[config.mk]
export PLATFORM = asap7
export DESIGN_NAME = point_normalizer
export DESIGN_NICKNAME = d
export VERILOG_FILES = /design/src/rtl/gfx_pkg.sv /design/src/rtl/point_normalizer_fixed_div.sv /design/src/rtl/point_normalizer.sv
export SDC_FILE = /design/constraint.sdc
export NUM_CORES = 1
export LEC_CHECK = 0
export BUFFER_PORTS_ARGS = -buffer_cell BUFx2_ASAP7_75t_R
export CAP_MARGIN = 30
export CORE_MARGIN = 1.2
export CORE_UTILIZATION = 57
export CORNER = WC
export DETAILED_ROUTE_END_ITERATION = 8
export GPL_TIMING_DRIVEN = 0
export PLACE_DENSITY = 0.8
export SYNTH_ARGS = -nofsm -noshare
export SYNTH_HDL_FRONTEND = slang
export SYNTH_HIERARCHICAL = 1
export SYNTH_MINIMUM_KEEP_SIZE = 0
export SYNTH_SLANG_ARGS = --single-unit
[constraint.sdc]
# times in ps, capacitances in fF
create_clock -name clock -period 1331 [get_ports clock]
set_input_delay 133.1 -clock clock [delete_from_list [all_inputs] [get_ports clock]]
set_output_delay 133.1 -clock clock [all_outputs]
set_load 1 [all_outputs]
[src/rtl/gfx_pkg.sv]
// Shared graphics-pipeline constants, coordinate types and the normalizer FSM states.
package gfx_pkg;

  localparam int CORDW    = 16;
  localparam int FRAC     = 8;
  localparam int SCREEN_W = 640;
  localparam int SCREEN_H = 480;
  localparam int ONE      = 1 << FRAC;

  typedef logic signed [CORDW-1:0] coord_t;
  typedef logic        [CORDW-1:0] pixel_t;

  typedef enum logic [1:0] {
    IDLE,
    DIVIDE,
    MAP,
    DONE
  } state_t;

endpackage

[src/rtl/point_normalizer_fixed_div.sv]
// Sequential signed fixed-point divider: q = (num << FRAC) / den, one quotient bit
// per cycle, sign-magnitude, truncating toward zero and saturating to CORDW bits.
module fixed_div #(
  parameter int CORDW = 16,
  parameter int FRAC  = 8
) (
  input  logic             clock,
  input  logic             rst_n,
  input  logic             start,
  input  logic [CORDW-1:0] num,
  input  logic [CORDW-1:0] den,
  output logic [CORDW-1:0] q
);

  localparam int N    = CORDW + FRAC;
  localparam int CNTW = $clog2(N + 1);
  localparam logic [N-1:0] POS_MAX = N'((1 << (CORDW - 1)) - 1);
  localparam logic [N-1:0] NEG_MAX = N'(1 << (CORDW - 1));

  logic [N-1:0]     dvd, dvd_nxt;
  logic [CORDW-1:0] rem, rem_nxt, dsr, diff;
  logic [CORDW:0]   shifted;
  logic [CORDW-1:0] num_mag, den_mag;
  logic [CNTW-1:0]  cnt;
  logic             neg, ge;

  assign num_mag = num[CORDW-1] ? (~num + 1'b1) : num;
  assign den_mag = den[CORDW-1] ? (~den + 1'b1) : den;

  // The true difference is always below the divisor, so modulo-2^CORDW subtraction is exact.
  always_comb begin
    shifted = {rem, dvd[N-1]};
    ge      = (shifted >= {1'b0, dsr});
    diff    = shifted[CORDW-1:0] - dsr;
    rem_nxt = ge ? diff : shifted[CORDW-1:0];
    dvd_nxt = {dvd[N-2:0], ge};
  end

  always_ff @(posedge clock or negedge rst_n) begin
    if (!rst_n) begin
      dvd <= '0;
      rem <= '0;
      dsr <= '0;
      neg <= 1'b0;
      cnt <= '0;
    end else if (start) begin
      dvd <= {num_mag, {FRAC{1'b0}}};
      rem <= '0;
      dsr <= den_mag;
      neg <= num[CORDW-1] ^ den[CORDW-1];
      cnt <= CNTW'(N);
    end else if (cnt != '0) begin
      dvd <= dvd_nxt;
      rem <= rem_nxt;
      cnt <= cnt - 1'b1;
    end
  end

  always_comb begin
    q = dvd[CORDW-1:0];
    if (neg) begin
      if (dvd > NEG_MAX) q = NEG_MAX[CORDW-1:0];
      else               q = ~dvd[CORDW-1:0] + 1'b1;
    end else if (dvd > POS_MAX) begin
      q = POS_MAX[CORDW-1:0];
    end
  end

endmodule

[src/rtl/point_normalizer.sv]
// Perspective divide of a clip-space point followed by the viewport transform onto
// the raster; one point in flight, result announced by a single-cycle valid pulse.
module point_normalizer #(
  parameter int CORDW    = gfx_pkg::CORDW,
  parameter int FRAC     = gfx_pkg::FRAC,
  parameter int SCREEN_W = gfx_pkg::SCREEN_W,
  parameter int SCREEN_H = gfx_pkg::SCREEN_H
) (
  input  logic             clock,
  input  logic             io_aresetn,
  input  logic             io_writeEnable,
  input  logic [CORDW-1:0] io_point_x,
  input  logic [CORDW-1:0] io_point_y,
  input  logic [CORDW-1:0] io_point_z,
  input  logic [CORDW-1:0] io_point_w,
  output logic             io_ready,
  output logic             io_pixelValid,
  output logic [CORDW-1:0] io_pixel_x,
  output logic [CORDW-1:0] io_pixel_y,
  output logic [CORDW-1:0] io_depth,
  output logic             io_clipped
);

  import gfx_pkg::*;

  localparam int DIV_CYCLES = CORDW + FRAC;
  localparam int CNTW       = $clog2(DIV_CYCLES);
  localparam int MW         = 2 * CORDW + 2;
  localparam logic signed [MW-1:0] HALF_W = MW'(SCREEN_W / 2);
  localparam logic signed [MW-1:0] HALF_H = MW'(SCREEN_H / 2);
  localparam logic signed [MW-1:0] MAX_X  = MW'(SCREEN_W - 1);
  localparam logic signed [MW-1:0] MAX_Y  = MW'(SCREEN_H - 1);

  state_t            state, state_nxt;
  logic [CNTW-1:0]   cnt;
  logic              clip_q;
  logic              accept;
  logic [CORDW-1:0]  q_x, q_y, q_z;
  logic signed [MW-1:0] ndc_x, ndc_y, prod_x, prod_y, px_full, py_full;
  logic [CORDW-1:0]  px_clamp, py_clamp;

  assign accept        = io_writeEnable && (state == IDLE);
  assign io_ready      = (state == IDLE);
  assign io_pixelValid = (state == DONE);

  fixed_div #(.CORDW(CORDW), .FRAC(FRAC)) u_div_x (
    .clock(clock), .rst_n(io_aresetn), .start(accept),
    .num(io_point_x), .den(io_point_w), .q(q_x)
  );
  fixed_div #(.CORDW(CORDW), .FRAC(FRAC)) u_div_y (
    .clock(clock), .rst_n(io_aresetn), .start(accept),
    .num(io_point_y), .den(io_point_w), .q(q_y)
  );
  fixed_div #(.CORDW(CORDW), .FRAC(FRAC)) u_div_z (
    .clock(clock), .rst_n(io_aresetn), .start(accept),
    .num(io_point_z), .den(io_point_w), .q(q_z)
  );

  always_ff @(posedge clock or negedge io_aresetn) begin
    if (!io_aresetn) state <= IDLE;
    else             state <= state_nxt;
  end

  always_ff @(posedge clock or negedge io_aresetn) begin
    if (!io_aresetn) begin
      cnt    <= '0;
      clip_q <= 1'b0;
    end else if (accept) begin
      cnt    <= '0;
      clip_q <= io_point_w[CORDW-1] || (io_point_w == '0);
    end else if (state == DIVIDE) begin
      cnt <= cnt + 1'b1;
    end
  end

  always_comb begin
    state_nxt = state;
    case (state)
      IDLE:    if (accept) state_nxt = DIVIDE;
      DIVIDE:  if (cnt == CNTW'(DIV_CYCLES - 1)) state_nxt = MAP;
      MAP:     state_nxt = DONE;
      DONE:    state_nxt = IDLE;
      default: state_nxt = IDLE;
    endcase
  end

  // Viewport transform; the arithmetic shift floors, and y is flipped so rows grow downward.
  always_comb begin
    ndc_x   = {{(MW-CORDW){q_x[CORDW-1]}}, q_x};
    ndc_y   = {{(MW-CORDW){q_y[CORDW-1]}}, q_y};
    prod_x  = ndc_x * HALF_W;
    prod_y  = ndc_y * HALF_H;
    px_full = HALF_W + (prod_x >>> FRAC);
    py_full = HALF_H - (prod_y >>> FRAC);

    if (px_full < 0)          px_clamp = '0;
    else if (px_full > MAX_X) px_clamp = MAX_X[CORDW-1:0];
    else                      px_clamp = px_full[CORDW-1:0];

    if (py_full < 0)          py_clamp = '0;
    else if (py_full > MAX_Y) py_clamp = MAX_Y[CORDW-1:0];
    else                      py_clamp = py_full[CORDW-1:0];
  end

  always_ff @(posedge clock or negedge io_aresetn) begin
    if (!io_aresetn) begin
      io_pixel_x <= '0;
      io_pixel_y <= '0;
      io_depth   <= '0;
      io_clipped <= 1'b0;
    end else if (state == MAP) begin
      io_clipped <= clip_q;
      io_pixel_x <= clip_q ? '0 : px_clamp;
      io_pixel_y <= clip_q ? '0 : py_clamp;
      io_depth   <= clip_q ? '0 : q_z;
    end
  end

endmodule

==> flow_summary.ini, run 1 <==
[status]
status = complete, no violations

[synthesis]
synth-seq-area-share_pct = 28.2
synthCells = 2419
yosys-top-cells-count = DFFASRHQNx1, INVx1, NAND2x1, XNOR2x2, AO21x1
ys_warn_count = 35
ys_types = 55
ys_async_sr_fraction_pct = 100
synth.top_cell.area_share_pct = 28.2
avgSynthCellArea_um2 = 0.128
netlist_area_um2 = 310
synth_top_cell_by_area = DFFASRHQNx1
ys_ff_latch = 230
yosysMostFrequentCell = DFFASRHQNx1
synthFlopType = DFFASRHQNx1
ys_top_cells_by_area = DFFASRHQNx1, XNOR2x2, NAND2x1

[setup_path]
worst_setup_path_start_kind = register
critPathMaxFanout = 8
r2r-end = io_pixel_y[7]
cp-end-kind = register
arrival_ps = 1385
crit_required_ps = 1411
worstSetupStartpoint = u_div_y/dvd[4]
path_class = register to register
ff2ff_path_depth = 24
rrSetupSlack_ps = 26
worstReg2RegStart = u_div_y/dvd[4]

[placement]
gp_congestion = 0.601
io_buffers = 101
dp_hpwl_um = 4900
dp.cells = 2931

[global_route]
use_m4_pct = 1.46
grt_usage_pct = 11.4
grt_max_degree = 74
use_m3_pct = 24.6
m2_usage_pct = 26.4
grt_pass1_vias = 21500
grt_pass1_wl_um = 10300
grt-busiest-layer = M2
grt_overflow_total = 0

[timing]
final_hold_viol_count = 0
setup_viol = 0
period_share_pct = 98.1
drv_slew = 0
worstMarginPinSlew_ps = 172
fmax_mhz = 766
finClkSkew_ps = 10.4
slew_headroom_pct = 46.3
min_period_ps = 1305

[final_layout]
synthToLayoutAreaGrowth_pct = 12.0
num_antenna_cells = 0
final-instance-count-excl-fill = 3021
top_regs = u_div_x/dvd: 24 flops, u_div_y/dvd: 24 flops, u_div_z/dvd: 24 flops
drive_gt1_share_pct = 41.4
fin_nets = 2927

[detailed_routing]
m3_length_um = 3400
first_pass_iters = 4
route.m4.wl_um = 595
ant_nets = 0
vias_per_cell = 7.87
routedWlPerCell_um = 2.16
num_vias = 23800
drc = 0
route.layer.m2.wl_um = 2330
routed_wl_um = 6530
first_iter_violations = 669

[clock_tree]
htreeDepth = 1
cts_sinks = 230
worstSkewPairLatency_ps = 121
cts_tree = built
cts.path.max_buffers = 3
cts_buffers = 16
cts-root-buf = BUFx8
path_clk_slew_ps = 23

[floorplan]
io_pins = 118
die_h_um = 25.7
dieArea_um2 = 661
start_util_pct = 58.1
rows = 85
coreArea_um2 = 533
dieWidth_um = 25.7

[flow_run]
drv_cap = 0

[worst_hold_path]
hp-class = primary input to async pin
timing repair:
| item | CTS | global route |
|---|---|---|
| gates resized for setup | 12 | 27 |
| pin swaps | 34 | 27 |
| hold buffers | 0 | 0 |
| endpoints found under the setup margin | 9 | 9 |
| setup buffers | 35 | 30 |
area by class of cell:
cell class	count	area [um^2]
Tap cell	170	4.96
Timing Repair Buffer	169	13.9
Multi-Input combinational cell	1781	200
Sequential cell	230	87.2
Clock buffer	24	5.96
Clock inverter	4	0.642
Buffer	177	13.8
Fill cell	2735	186
Inverter	223	9.86
Tie cell	243	10.6
metal layers:
layer	up-vias	part of all wire, %
M2	13200	36
M3	1501	52
M1	8902	-
M7	-	0
M4	160	9.1
M6	0	0
M5	0	3.2
critical path, cell delays in order, from the launching register on:
cell,delay (ps)
DFFASRHQNx1,123
AND3x4,57
AND3x4,41
AND4x2,54
AND4x1,56
OA21x2,45
BUFx6f,31
AO21x2,39
XNOR2x2,57
XNOR2x2,45
FAx1,106
FAx1,62
INVx3,24
FAx1,43
INVx1,27
MAJx2,46
MAJx2,52
AO211x2,43
AND3x4,45
XNOR2x2,45
AND4x2,62
NAND2x2,24
NOR3x2,36
OAI21x1,54
AOI22x1,40
worst max-delay path by stage:
stage | end | slack, ps | depth (start not counted)
after floorplan | io_pixel_y[5] | -55 | 28
after global placement | io_pixel_y[5] | -136 | 26
after detailed placement | io_pixel_y[5] | -150 | 26
after CTS | io_pixel_y[0] | -32 | 27
after global routing | io_pixel_y[7] | -10 | 27
final | io_pixel_y[7] | 26 | 24
placed cells by master, fill, tap and decap left out, types with 14 or more instances in the layout:
| cell type | count |
|---|---|
| AND2x2 | 118 |
| AND3x1 | 111 |
| AND4x1 | 36 |
| AO21x1 | 195 |
| AO221x1 | 20 |
| AO22x1 | 24 |
| AO32x1 | 56 |
| AOI21x1 | 48 |
| BUFx16f | 14 |
| BUFx2 | 300 |
| BUFx3 | 33 |
| DFFASRHQNx1 | 230 |
| FAx1 | 19 |
| INVx1 | 217 |
| MAJx2 | 41 |
| NAND2x1 | 216 |
| NOR2x1 | 45 |
| OA211x2 | 87 |
| OA21x2 | 175 |
| OAI21x1 | 41 |
| OR2x2 | 50 |
| OR3x1 | 82 |
| OR4x1 | 17 |
| TIEHIx1 | 230 |
| XNOR2x2 | 218 |
| XOR2x2 | 59 |
kinds of logic after synthesis:
logic type / count (synthesis) / synth area share (%)
buf+inv: 403 / 7.56
xor+xnor: 280 / 14.5
fa+ha+maj: 60 / 2.99
compound gates: 713 / 25.3
flops: 230 / 28.2
other cells: 5 / 0.0706
simple gates: 728 / 21.4
through the flow:
step	instance area (um^2)	setup TNS [ps]	hold slack, ps	utilization [%]	setup WS [ps]
CTS	344	-246	13.8	64.6	-32.3
finish	347	0	16.2	65.1	25.5
global placement	333	-1048	82.6	62.5	-136
detailed placement	334	-1148	83.7	62.7	-150
global route	347	-46.1	11.4	65.1	-10.4
floorplan	320	-344	79.5	-	-54.8
Power of run 1 is not shown: default switching activity piles up to over one toggle a cycle in this logic, so the estimate is an artifact.
==> inputs of run 2 (changes only) <==
==> constraint.sdc (replaced) <==
# times in ps, capacitances in fF
create_clock -name clock -period 1068 [get_ports clock]
set_input_delay 106.8 -clock clock [delete_from_list [all_inputs] [get_ports clock]]
set_output_delay 106.8 -clock clock [all_outputs]
set_load 1 [all_outputs]
==> flow_summary.ini, run 2 (same netlist as run 1, synthesis figures left out) <==
[floorplan]
io_pins = 118
dieArea_um2 = 661
die_h_um = 25.7
rows = 85
coreArea_um2 = 533
start_util_pct = 58.1
dieWidth_um = 25.7

[setup_path]
rrSetupSlack_ps = -264
ff2ff_path_depth = 26
critPathMostFrequentCell = AND3x4
arrival_ps = 1412
cp-end-kind = register
worst-path-buf-inv = 4
cpMaxStageDelayCell = FAx1
critPathMaxStageDelay_ps = 104
crit_required_ps = 1147
worst_setup_path_start_kind = register
r2r-end = io_pixel_y[7]
worstReg2RegStart = u_div_y/dvd[2]
path_class = register to register
crit_family = simple AND/OR/NAND/NOR gates
worstSetupStartpoint = u_div_y/dvd[2]
critPathMaxFanout = 8

[placement]
dp_hpwl_um = 4950
post_dp_cell_area_um2 = 335
place_ws_ps = -410
io_buffers = 101
gp_congestion = 0.603

[detailed_routing]
routed_wl_um = 6540
drc = 0
vias_per_cell = 7.81
first_iter_violations = 542
routedWlPerCell_um = 2.16
num_vias = 23700
ant_nets = 0
first_pass_iters = 5

[global_route]
grt_pass1_wl_um = 10500
grt_overflow_total = 0
grt_max_degree = 68
grt_usage_pct = 11.5
grt_pass1_vias = 21800

[flow_run]
drv_cap = 0

[timing]
worstMarginPinSlew_ps = 176
final_hold_viol_count = 0
setup_slack_ps = -264
fin_setup_tns_ps = -2323
period_share_pct = 125
min_period_ps = 1332
slew_headroom_pct = 45.0
setup_viol = 9
finClkSkew_ps = 10.8
grt_setup_unrepaired = yes
fmax_mhz = 751
drv_slew = 0

[final_layout]
multiInputGateArea_um2 = 200
drive_gt1_share_pct = 41.5
final_area_um2 = 348
fin_nets = 2940
regArea_um2 = 87.2
layout_commonest_cell = BUFx2
num_antenna_cells = 0
fillCellCount = 2702
synthToLayoutAreaGrowth_pct = 12.3
layout.cells.most_common_list = BUFx2, DFFASRHQNx1, TIEHIx1, INVx1, XNOR2x2
top_regs = u_div_x/dvd: 24 flops, u_div_y/dvd: 24 flops, u_div_z/dvd: 24 flops

[status]
status = finished, violations left
violations = setup timing

[clock_tree]
cts.path.max_buffers = 3
cts_tree = built
cts_sinks = 230
path_clk_slew_ps = 22
htreeDepth = 1
cts_buffers = 16
cts-root-buf = BUFx8
worstSkewPairLatency_ps = 122

[worst_hold_path]
hp-class = primary input to async pin
-- run 2: layer usage --
metal / wire length [um] / track usage, % / vias up
M4: 582 / 1.56 / 159
M6: 0 / 0 / 0
M1: - / - / 8921
M7: 0 / 0 / -
M2: 2280 / 26.0 / 13100
M5: 210 / 2.38 / 0
M3: 3460 / 25.5 / 1461
-- run 2: final cells by class --
type	instances	area share, %
clock buffers	21	1.62
tie cells	243	3.06
plain buffers	174	3.86
inverters	223	2.83
repair buffers	185	4.35
flip-flops and latches	230	25.1
well taps	170	1.43
clock inverters	4	0.109
multi-input cells	1781	57.7
-- run 2: worst max-delay path by stage --
stage,end,slack [ps],depth (start not counted)
detailed placement,io_pixel_y[5],-410,26
CTS,io_pixel_y[1],-265,27
global route,io_pixel_y[7],-307,26
floorplan,io_pixel_y[5],-318,28
global placement,io_pixel_y[5],-398,26
finish,io_pixel_y[7],-264,26
-- run 2: what timing repair did --
action,4_1_cts,5_1_grt
pin swaps,52,36
endpoints found under the hold margin,23,0
hold buffers,1,0
setup endpoints to repair,19,19
setup buffers,66,14
resized for setup,18,11
-- run 2: metrics by stage --
| stage | util, % | hold WS [ps] | instances |
|---|---|---|---|
| after floorplan | - | 78.6 | 2657 |
| after CTS | 65.0 | 12.6 | 3020 |
| final | 65.2 | 12.8 | 3031 |
| after global routing | 65.2 | 9.18 | 3031 |
| after global placement | 62.5 | 82.9 | 2928 |
| after detailed placement | 62.8 | 83.9 | 2931 |
Power of run 2 is left out for the same reason.
==> inputs of run 3 (changes only) <==
--- a/config.mk
+++ b/config.mk
@@ -5,12 +5,12 @@
 export SDC_FILE = /design/constraint.sdc
 export NUM_CORES = 1
 export LEC_CHECK = 0
-export BUFFER_PORTS_ARGS = -buffer_cell BUFx2_ASAP7_75t_R
 export CAP_MARGIN = 30
 export CORE_MARGIN = 1.2
-export CORE_UTILIZATION = 57
+export CORE_UTILIZATION = 59
 export CORNER = WC
 export DETAILED_ROUTE_END_ITERATION = 8
+export DONT_BUFFER_PORTS = 1
 export GPL_TIMING_DRIVEN = 0
 export PLACE_DENSITY = 0.8
 export SYNTH_ARGS = -nofsm -noshare
==> flow_summary.ini, run 3 (same netlist as run 1, synthesis figures left out) <==
[setup_path]
worst-path-buf-inv = 4
critPathMaxStageDelay_ps = 111
ff2ff_path_depth = 26
cp-end-kind = register
critPathMostFrequentCell = AND3x4
r2r-end = io_pixel_y[7]
worstReg2RegStart = u_div_y/dvd[2]
rrSetupSlack_ps = -268
arrival_ps = 1417
worst_setup_path_start_kind = register
crit_required_ps = 1148
path_class = register to register
critPathMaxFanout = 8
crit_family = simple AND/OR/NAND/NOR gates
cpMaxStageDelayCell = FAx1

[status]
violations = setup timing
status = finished, violations left

[placement]
dp_hpwl_um = 4830
place_ws_ps = -409
io_buffers = 0
gp_congestion = 0.594

[worst_hold_path]
min_to = u_div_z/dsr[12]
hp-class = primary input to register
worstHoldStart = io_point_w[12]
holdPathStages = 3

[detailed_routing]
vias_per_cell = 7.96
route.m4.wl_um = 703
routed_wl_um = 6500
first_pass_iters = 4
routedWlPerCell_um = 2.21
drc = 0
num_vias = 23500
m3_length_um = 3410
route.layer.m2.wl_um = 2200
first_iter_violations = 586
ant_nets = 0

[clock_tree]
cts-root-buf = BUFx8
htreeDepth = 1
cts.path.max_buffers = 3
cts_tree = built
cts_sinks = 230
worstSkewPairLatency_ps = 124
cts_buffers = 16
path_clk_slew_ps = 22

[final_layout]
fillCellCount = 2670
fin_nets = 2855
synthToLayoutAreaGrowth_pct = 10.5
num_antenna_cells = 0
layout.cells.most_common_list = BUFx2, DFFASRHQNx1, TIEHIx1, XNOR2x2, INVx1
top_regs = u_div_x/dvd: 24 flops, u_div_y/dvd: 24 flops, u_div_z/dvd: 24 flops
drive_gt1_share_pct = 39.8
layout_commonest_cell = BUFx2

[floorplan]
io_pins = 118
coreArea_um2 = 518
dieWidth_um = 25.3
rows = 84
start_util_pct = 59.8
dieArea_um2 = 640
die_h_um = 25.3

[timing]
slew_headroom_pct = 49.8
min_period_ps = 1336
period_share_pct = 125
setup_slack_ps = -268
worstMarginPinSlew_ps = 161
finClkSkew_ps = 12.6
drv_slew = 0
setup_viol = 9
final_hold_viol_count = 0
fmax_mhz = 748
grt_setup_unrepaired = yes

[global_route]
grt_pass1_wl_um = 10300
grt_overflow_total = 0
grt_pass1_vias = 21000
grt_max_degree = 231
grt_usage_pct = 11.8

[flow_run]
drv_cap = 0
## run 3: metal layers
metal	track usage [%]	vias to the layer above
M1	-	8758
M7	0	-
M3	25.9	1562
M5	2.01	2
M2	26.9	13000
M4	2.25	129
M6	0	0
## run 3: final cells by class
cell class / count / area, um^2 / area share, %
tap: 168 / 4.90 / 1.43
tie: 243 / 10.6 / 3.11
multi-input combinational: 1781 / 200 / 58.6
clock buffer: 22 / 5.88 / 1.72
buffer: 174 / 13.5 / 3.94
clock inverter: 6 / 0.729 / 0.213
inverter: 223 / 9.86 / 2.88
sequential: 230 / 87.2 / 25.5
timing repair buffer: 100 / 9.01 / 2.63
## run 3: worst max-delay path by stage
stage                              start             to  slack, ps  depth (start not counted)
after detailed placement  u_div_y/dvd[1]  io_pixel_y[5]       -409                         28
after global routing      u_div_y/dvd[2]  io_pixel_y[7]       -298                         26
final                     u_div_y/dvd[2]  io_pixel_y[7]       -268                         26
after CTS                 u_div_y/dvd[1]  io_pixel_y[0]       -285                         27
after global placement    u_div_y/dvd[1]  io_pixel_y[5]       -394                         28
after floorplan           u_div_y/dvd[1]  io_pixel_y[5]       -318                         28
## run 3: stage by stage
stage | setup TNS [ps] | instance area [um^2] | hold WS, ps | utilization, % | instances
2_1_floorplan | -2982 | 321 | 78.6 | - | 2657
3_3_place_gp | -4443 | 326 | 82.7 | 62.9 | 2825
3_5_place_dp | -4675 | 326 | 84.6 | 62.9 | 2825
4_1_cts | -2539 | 338 | 3.40 | 65.3 | 2916
5_1_grt | -2645 | 342 | 1.27 | 66.0 | 2947
6_report | -2382 | 342 | 8.03 | 66.0 | 2947
## run 3: worst min-delay path, delay by kind of cell
kind,cells,cell delay [ps]
AO/OA/AOI/OAI,3,46
## run 3: repair_timing
| item | CTS | global route |
|---|---|---|
| setup buffers | 57 | 30 |
| pin swaps | 51 | 39 |
| hold buffers | 8 | 1 |
| hold endpoints to repair | 239 | 20 |
| cloned | 1 | 0 |
| setup endpoints to repair | 19 | 19 |
Power of run 3 is left out for the same reason.
